`src/rtl/oil_slick_controller.sv`:
```
// Oil slick scheduler: scrolls, retires and spawns up to NUM_SLOTS slicks,
// shares one bitmap drawer between them and turns contact into skid pulses.
module oil_slick_controller #(
    parameter int NUM_SLOTS    = 4,
    parameter int OBJ_W        = 64,
    parameter int OBJ_H        = 32,
    parameter int SCREEN_H     = 480,
    parameter int ROAD_LEFT    = 192,
    parameter int SPAWN_PERIOD = 90
) (
    input  logic                 clk,
    input  logic                 reset,
    input  logic                 startOfFrame,
    input  logic                 enable,
    input  logic [3:0]           speed,
    input  logic [10:0]          pixelX,
    input  logic [10:0]          pixelY,
    input  logic                 oilCarCollision,
    output logic                 InsideRectangle,
    output logic [10:0]          offsetX,
    output logic [10:0]          offsetY,
    output logic                 skidPulse,
    output logic [NUM_SLOTS-1:0] activeMask,
    output logic                 busy
);

    localparam int SEL_W = (NUM_SLOTS > 1) ? $clog2(NUM_SLOTS) : 1;
    localparam int CNT_W = $clog2(SPAWN_PERIOD);
    localparam logic [SEL_W-1:0] LAST_IDX   = SEL_W'(NUM_SLOTS - 1);
    localparam logic [CNT_W-1:0] CNT_LAST   = CNT_W'(SPAWN_PERIOD - 1);
    localparam logic [11:0]      SCREEN_H12 = 12'(SCREEN_H);
    localparam logic [11:0]      OBJ_W12    = 12'(OBJ_W);
    localparam logic [11:0]      OBJ_H12    = 12'(OBJ_H);
    localparam logic [10:0]      ROAD_LEFT11 = 11'(ROAD_LEFT);

    typedef enum logic [1:0] {
        IDLE   = 2'd0,
        UPDATE = 2'd1,
        SPAWN  = 2'd2
    } state_t;

    state_t state;
    state_t state_next;
    logic [SEL_W-1:0] idx;
    logic [SEL_W-1:0] idx_next;

    logic [NUM_SLOTS-1:0] active;
    logic [NUM_SLOTS-1:0] hit;
    logic [10:0]          top_x [NUM_SLOTS];
    logic [10:0]          top_y [NUM_SLOTS];
    logic [CNT_W-1:0]     spawn_cnt;
    logic [15:0]          lfsr;

    logic [11:0]      upd_sum;
    logic             free_found;
    logic [SEL_W-1:0] free_idx;

    logic             pix_hit;
    logic [SEL_W-1:0] pix_sel;
    logic [10:0]      pix_ox;
    logic [10:0]      pix_oy;
    logic [SEL_W-1:0] sel;
    logic [SEL_W-1:0] sel_d;
    logic             coll_fire;

    // Free-running pseudo-random source for spawn X (taps 16,14,13,11).
    always_ff @(posedge clk) begin
        if (reset) begin
            lfsr <= 16'hACE1;
        end else begin
            lfsr <= {lfsr[0] ^ lfsr[2] ^ lfsr[3] ^ lfsr[5], lfsr[15:1]};
        end
    end

    // Frame sequencer state register.
    always_ff @(posedge clk) begin
        if (reset) begin
            state <= IDLE;
            idx   <= '0;
        end else begin
            state <= state_next;
            idx   <= idx_next;
        end
    end

    // Frame sequencer: walk every slot once, then one spawn step.
    always_comb begin
        state_next = state;
        idx_next   = idx;
        unique case (state)
            IDLE: begin
                if (startOfFrame && enable) begin
                    state_next = UPDATE;
                    idx_next   = '0;
                end
            end
            UPDATE: begin
                if (idx == LAST_IDX) begin
                    state_next = SPAWN;
                end else begin
                    idx_next = idx + SEL_W'(1);
                end
            end
            SPAWN: begin
                state_next = IDLE;
            end
            default: begin
                state_next = IDLE;
            end
        endcase
    end

    assign busy       = (state != IDLE);
    assign activeMask = active;

    // Scrolled position of the slot being updated; 12 bits so 479+15 cannot wrap.
    always_comb begin
        upd_sum = {1'b0, top_y[idx]} + {8'b0, speed};
    end

    // Lowest-index free slot, seen after this frame's retirements.
    always_comb begin
        free_found = 1'b0;
        free_idx   = '0;
        for (int unsigned i = 0; i < NUM_SLOTS; i++) begin
            if (!free_found && !active[SEL_W'(i)]) begin
                free_found = 1'b1;
                free_idx   = SEL_W'(i);
            end
        end
    end

    // A collision only counts once per slick lifetime.
    always_comb begin
        coll_fire = oilCarCollision && enable && active[sel_d] && !hit[sel_d];
    end

    // Slot table: collision marking, then scroll/retire, then spawn.
    // Later assignments take priority, so a retire or respawn clears a hit set in the same cycle.
    always_ff @(posedge clk) begin
        if (reset) begin
            active    <= '0;
            hit       <= '0;
            spawn_cnt <= '0;
            for (int unsigned i = 0; i < NUM_SLOTS; i++) begin
                top_x[SEL_W'(i)] <= '0;
                top_y[SEL_W'(i)] <= '0;
            end
        end else begin
            if (coll_fire) begin
                hit[sel_d] <= 1'b1;
            end
            if (state == UPDATE && active[idx]) begin
                if (upd_sum >= SCREEN_H12) begin
                    active[idx] <= 1'b0;
                    hit[idx]    <= 1'b0;
                end else begin
                    top_y[idx] <= upd_sum[10:0];
                end
            end
            if (state == SPAWN) begin
                if (spawn_cnt == CNT_LAST) begin
                    spawn_cnt <= '0;
                    if (free_found) begin
                        active[free_idx] <= 1'b1;
                        hit[free_idx]    <= 1'b0;
                        top_y[free_idx]  <= '0;
                        top_x[free_idx]  <= ROAD_LEFT11 + {3'b000, lfsr[7:0]};
                    end
                end else begin
                    spawn_cnt <= spawn_cnt + CNT_W'(1);
                end
            end
        end
    end

    // Pixel ownership: lowest-index active slot covering the pixel wins.
    always_comb begin
        pix_hit = 1'b0;
        pix_sel = '0;
        pix_ox  = '0;
        pix_oy  = '0;
        for (int unsigned i = 0; i < NUM_SLOTS; i++) begin
            if (!pix_hit && active[SEL_W'(i)]
                && (pixelX >= top_x[SEL_W'(i)])
                && ({1'b0, pixelX} < ({1'b0, top_x[SEL_W'(i)]} + OBJ_W12))
                && (pixelY >= top_y[SEL_W'(i)])
                && ({1'b0, pixelY} < ({1'b0, top_y[SEL_W'(i)]} + OBJ_H12))) begin
                pix_hit = 1'b1;
                pix_sel = SEL_W'(i);
                pix_ox  = pixelX - top_x[SEL_W'(i)];
                pix_oy  = pixelY - top_y[SEL_W'(i)];
            end
        end
    end

    // Registered drawer inputs, owner index pipeline and skid pulse.
    always_ff @(posedge clk) begin
        if (reset) begin
            InsideRectangle <= 1'b0;
            offsetX         <= '0;
            offsetY         <= '0;
            sel             <= '0;
            sel_d           <= '0;
            skidPulse       <= 1'b0;
        end else begin
            InsideRectangle <= pix_hit;
            offsetX         <= pix_ox;
            offsetY         <= pix_oy;
            sel             <= pix_sel;
            sel_d           <= sel;
            skidPulse       <= coll_fire;
        end
    end

endmodule

```
`config.mk`:
```
export PLATFORM = ihp-sg13g2
export DESIGN_NAME = oil_slick_controller
export DESIGN_NICKNAME = d
export VERILOG_FILES = /design/src/rtl/oil_slick_controller.sv
export SDC_FILE = /design/constraint.sdc
export NUM_CORES = 1
export LEC_CHECK = 0
export ABC_AREA = 1
export BUFFER_PORTS_ARGS = -buffer_cell sg13g2_buf_2
export CAP_MARGIN = 20
export CORE_AREA = 18 18 209 164
export DETAILED_ROUTE_END_ITERATION = 10
export DIE_AREA = 0 0 227 182
export PLACE_DENSITY = 0.9
export SYNTH_ARGS = -nofsm -noshare
export SYNTH_HDL_FRONTEND = slang
export SYNTH_SLANG_ARGS = --single-unit
```
`constraint.sdc`:
```
create_clock -name clk -period 2.5 [get_ports clk]
set_clock_uncertainty 0.2 [all_clocks]
set_input_delay 0.625 -clock clk [delete_from_list [all_inputs] [get_ports clk]]
set_output_delay 0.625 -clock clk [all_outputs]
set_load 0.01 [all_outputs]
```
* Yosys cells after proc, flatten, opt, wreduce, memory -nomap -nowiden *
Memories as Yosys holds them, arrays and structs flattened. A register that Yosys moved wholly into a read port is not among the register bits.
Index checks and enable logic that the tools add are counted.

storage, ports and cells
  register bits = 63
  RAM bits = 80
  input port bits = 31
  output and inout port bits = 29
  logic and storage cells = 198
  memories = 2

cells by class
  $add $sub $neg = 20
  magnitude comparators = 23
  equal/unequal tests = 7
  muxes and demuxes = 77
  bitwise gates (word level) = 10
  reduce and logical (&&, ||, !) cells = 47

memory list
  name   depth  width  read ports  clocked after memory_dff  wr ports  line  text
  top_y  4      11     5           1                         4         50    logic [10:0] top_y [NUM_SLOTS];
  top_x  4      9      4           0                         4         49    logic [10:0] top_x [NUM_SLOTS];

operators with widths
  kind                   count
  $mux 11                10
  $lt 11x12->1           8
  $ge 11x11->1           8
  $sub 11x11->11         8
  $mux 4                 14
  $add 11x6->12 const B  4
  $add 11x7->12 const B  4
  $logic_and 1x1->1      30
  $mux 1                 30
  $mux 2                 13
  $reduce_or 11->1       2
  $add 11x4->12          1
  $and 4x4->4            3
  $ge 12x9->1 const B    1
  $add 8x8->9 const A    1
  $logic_not 1->1        9
  $lt 2x3->1 const B     3
  $mux 9                 1
  $reduce_or 9->1        1
  $not 4->4              2
  $or 4x4->4             2
  $pmux 2 s2             2
  $add 7x1->7 const B    1
  $eq 7x7->1 const B     1
  other kinds (13)       25

* Depth between registers and ports, before layout *
An unclocked memory read counts as a cell.

  depth after elaboration = 28
  gate-level depth with buffers = 24
  gate-level depth less buffers = 22

* Worst setup path before layout *
No wires, ideal clock.

  path kind = input-to-reg
  start = in pixelY[0]
  end = reg offsetY[0]
  library setup time = 0.126 ns
  arrival = 1.954 ns
  data required time = 2.174 ns
  setup slack = 0.220 ns
  cell stages on the path = 19
  buffers on the path = 2
  path through = buf_2 > inv_2 > nand2_1 > a21oi_1 > nand2b_1 > nand3_1 > nand2_1 > nand2_1 > a21oi_1 > o21ai_1 > nand2_1 > nand2_1 > nand2_1 > nor2b_1 > nand3_1 > buf_2 > nor2b_1 > nor2_1 > a21oi_1

between the ends
  longest elaborated chain between the ends = 25
  elaborated cells between the ends (all ways) = 39
  classes of those cells = add/sub (4); order compare (8); mux (7); reduce/logical (20)

ends and longest elaborated chain
  what                  line  text
  start, declared       17    input logic [10:0] pixelY,
  $ge 11x11->1          187   && (pixelY >= top_y[SEL_W'(i)])
  $logic_and 1x1->1     187
  $logic_and 1x1->1     188   && ({1'b0, pixelY} < ({1'b0, top_y[SEL_W'(i)]} + OBJ_H12))) begin
  $mux 1                184   if (!pix_hit && active[SEL_W'(i)]
  $logic_not 1->1       184
  $logic_and 1x1->1     184
  $logic_and 1x1->1     185   && (pixelX >= top_x[SEL_W'(i)])
  $logic_and 1x1->1     186   && ({1'b0, pixelX} < ({1'b0, top_x[SEL_W'(i)]} + OBJ_W12))
  (+9 left out)         -
  $mux 1                184
  $logic_not 1->1       184
  $logic_and 1x1->1     184
  $logic_and 1x1->1     185
  $logic_and 1x1->1     186
  $logic_and 1x1->1     187
  $logic_and 1x1->1     188
  $mux 11 *             184
  end signal, assigned  209   offsetY <= pix_oy;
  end, declared         21    output logic [10:0] offsetY,

Mark *: on every way between the ends. The rest lies on a longest branch, timed or not.
A chain may end at the register's enable or synchronous reset.

* Final worst setup path *
  start = in pixelX[0]
  end = reg offsetX[1]

between the ends
  longest elaborated chain between the ends = 27
  elaborated cells between the ends (all ways) = 41
  classes of those cells = add/sub (4); order compare (8); mux (7); reduce/logical (22)

ends and longest elaborated chain
  what                  line  text
  start, declared       16    input logic [10:0] pixelX,
  $ge 11x11->1          185
  $logic_and 1x1->1     185
  $logic_and 1x1->1     186
  $logic_and 1x1->1     187
  $logic_and 1x1->1     188
  $mux 1                184
  $logic_not 1->1       184
  $logic_and 1x1->1     184
  (+11 left out)        -
  $mux 1                184
  $logic_not 1->1       184
  $logic_and 1x1->1     184
  $logic_and 1x1->1     185
  $logic_and 1x1->1     186
  $logic_and 1x1->1     187
  $logic_and 1x1->1     188
  $mux 11 *             184
  end signal, assigned  208   offsetX <= pix_ox;
  end, declared         20    output logic [10:0] offsetX,

Marked as above.

==> results.yml <==
cells_and_area:
  utilization_pct: 71.6
  antenna-diode-count: 0
  nets: 1631
  drive_above_1_share_pct: 10.6
  fin_area_mm2: 0.0196
  instances_no_fill: 1600
  areaGrowthSynthToFinish_pct: 21.5
global_route:
  grt_pass1_vias: 9054
  grt_pass1_wl_um: 57900
  antenna_found_initial: 0
  grt_usage_pct: 11.8
  grt_overflow_total: 0
  grt_start_max_net_pins: 17
worst_setup_path:
  cp_top_family: "simple AND/OR/NAND/NOR gates"
  crit_path_max_fanout: 5
  arrival_ps: 2380
  cp.required_ps: 2530
  cp-startpoint: "pixelX[0]"
  path_class: "in2reg"
  path_common_cell: "nand2_1"
  cp-end-kind: "flop"
  cp_cell_sequence: "buf_2 > inv_2 > buf_2 > nand2_1 > a21oi_1 > nand2b_1 > nand3_1 > nand3_1 > nand2_1 > nand2b_1 > nand2_1 > nand2_1 > nand2_1 > nor2b_1 > nand2_1 > nor2_1 > buf_4 > buf_8 > nand2_1 > nand2_1 > nor2_1 > a21oi_1"
  critical-path-max-stage-delay_ps: 150
  critical_path_buf_inv_count: 5
  cp-start-kind: "input port"
  crit_path_top_delay_cell: "buf_4"
power:
  power.density_mw_per_mm2: 296
  p_leak_uw: 0.600
  vdd_drop_max_mv: 7.06
logic_synthesis:
  ys_top_cells_by_area: "dfrbpq_1 (38%), nand2_1 (14%), nor2_1 (7.0%)"
  synth.distinct_cells: 34
  yosys_warnings: 1
  avgSynthCellArea_um2: 12.3
  syn_inst: 1313
  synth_common_cells: "nand2_1 (310), nor2_1 (156), inv_1 (143)"
  seq_area_frac_synth_pct: 38.3
  ys_ff_latch: 126
  synth_most_common_cell: "nand2_1"
  yosysTopAreaCell: "dfrbpq_1"
  syn-cell-area_mm2: 0.0161
  synth_top_area_share_pct: 38.3
  ys.flop_type: "dfrbpq_1"
min_path:
  worstHoldStart: "lfsr[9]$_SDFF_PP0_"
  hp-class: "reg2reg"
detailed_routing:
  detail_route.wl_per_cell_um: 22.8
  via_per_inst: 5.72
  drt-total-wl_um: 36400
  drtIter0Drc: 669
  dr.pass1.iters: 4
  num_vias: 9147
  drc: 0
  antenna_left: 0
clock_network:
  h-tree-depth: 5
  clock_path_buffers: 3
  insertion_delay_ps: 370
  cts_sinks: 126
  cts_buffers: 49
  cts_hold_buf: 0
  path_clk_slew_ps: 20
  ctsRootBufferMaster: "buf_8"
  cts_tree: "built"
sta:
  drv_fanout: 1
  finalSetupViolCount: 0
  min_period_ps: 2350
  report.final.slew_viol_count: 0
  tightest_slew_ps: 326
  period_share_pct: 94.0
  holdWs_ps: 58.5
  hold_viol_final: 0
  slew_headroom_pct: 87.0
  max_freq_mhz: 426
place:
  port_buffers: 48
  globalplace.congestion: 0.483
  dp_cells: 1547
  placed_area_mm2: 0.0180
  place.detailed.hpwl_um: 28400
die:
  core_area_mm2: 0.0274
  pin_count: 60
  dieArea_mm2: 0.0413
  die_h_um: 182
  die_w_um: 227
  taps: 0
  start_util_pct: 58.9
  row_count: 38
outcome:
  violations: "fanout limit"
  status: "finished with violations"
run:
  cap_violations: 0
[layout make-up]
type                    count  area, um^2
multi-input cells         965        8540
fillers                  1315        7770
flip-flops and latches    126        6170
repair buffers            170        1510
clock buffers              49        1500
tie cells                 137         994
inverters                 151         862
clock inverters             2        10.9
[power by group]
| part | switching, uW | internal, uW |
|---|---|---|
| registers | 18.8 | 2760 |
| clock network | 774 | 1900 |
| logic | 223 | 128 |
| total | 1020 | 4780 |
[kinds of logic (layout without fill, tap and decap cells)]
family | count (synthesis) | count (layout) | share of synthesized area (%)
AOI/OAI and AO/OA | 176 | 176 | 10.5
buffers and inverters | 220 | 372 | 9.09
DFF | 126 | 126 | 38.3
and+or+nand+nor | 717 | 717 | 35.6
other | 2 | 137 | 0.0900
xor gates and xnor gates | 72 | 72 | 6.48
[cell usage in the layout (no fill, tap or decap), drive strengths merged]
cell | synthesis | routed
a21o | 2 | 2
a21oi | 66 | 66
a221oi | 4 | 4
a22oi | 37 | 37
and2 | 9 | 9
and3 | 1 | 1
and4 | 1 | 1
buf | 69 | 219
dfrbpq | 126 | 126
inv | 151 | 153
nand2 | 323 | 323
nand2b | 35 | 35
nand3 | 92 | 92
nand3b | 1 | 1
nand4 | 4 | 4
nor2 | 161 | 161
nor2b | 39 | 39
nor3 | 43 | 43
nor4 | 6 | 6
o21ai | 67 | 67
or2 | 2 | 2
tiehi | 1 | 126
tielo | 1 | 11
xnor2 | 54 | 54
xor2 | 18 | 18
[flip-flops by register name (all words and copies together) (netlist names), named ones only]
signal	cells
top_y	36
sel_d	2
lfsr	16
InsideRectangle	1
state	2
top_x	36
offsetY	5
hit	4
idx	2
activeMask	4
offsetX	6
skidPulse	1
sel	2
spawn_cnt	7
[worst register-to-register path: cells and delay by family, from the launching register on]
family	cells	stage delay (ps)
simple gates	10	900
buf+inv	4	530
flops	1	250
compound gates	2	180
xor+xnor	1	150
[per-layer routing]
layer | global-route usage (%) | wire [um] | up-vias
Metal5 | 0 | 44 | -
Metal2 | 28.0 | 17800 | 4020
Metal3 | 19.4 | 16200 | 413
Metal1 | - | - | 4705
Metal4 | 0.868 | 2430 | 9
[worst paths after layout]
kind                                 to  slack, ps  cells past startpoint
setup / recovery  offsetX[1]$_SDFF_PP0_        150                     22
hold / removal       lfsr[8]$_SDFF_PP0_         60                      1
setup reg to reg  top_y[3][1]$_DFFE_PP_        150                     17
hold reg to reg      lfsr[8]$_SDFF_PP0_         60                      1
[through the flow]
step / setup TNS, ps / setup slack (ps) / power, uW
after global placement: -928 / -97.0 / 3110
after floorplan: 0 / 220 / 3030
final: 0 / 151 / 5800
after global routing: -5.30 / -5.30 / 5940
after detailed placement: -1640 / -160 / 3120
after CTS: 0 / 36.5 / 5780
[repair_timing]
action / CTS / global route
setup buffers: 0 / 2
pin swaps: 0 / 2
endpoints found under the setup margin: 1 / 42
resized for setup: 2 / 12
No activity file was read; power rests on OpenSTA's default activity.
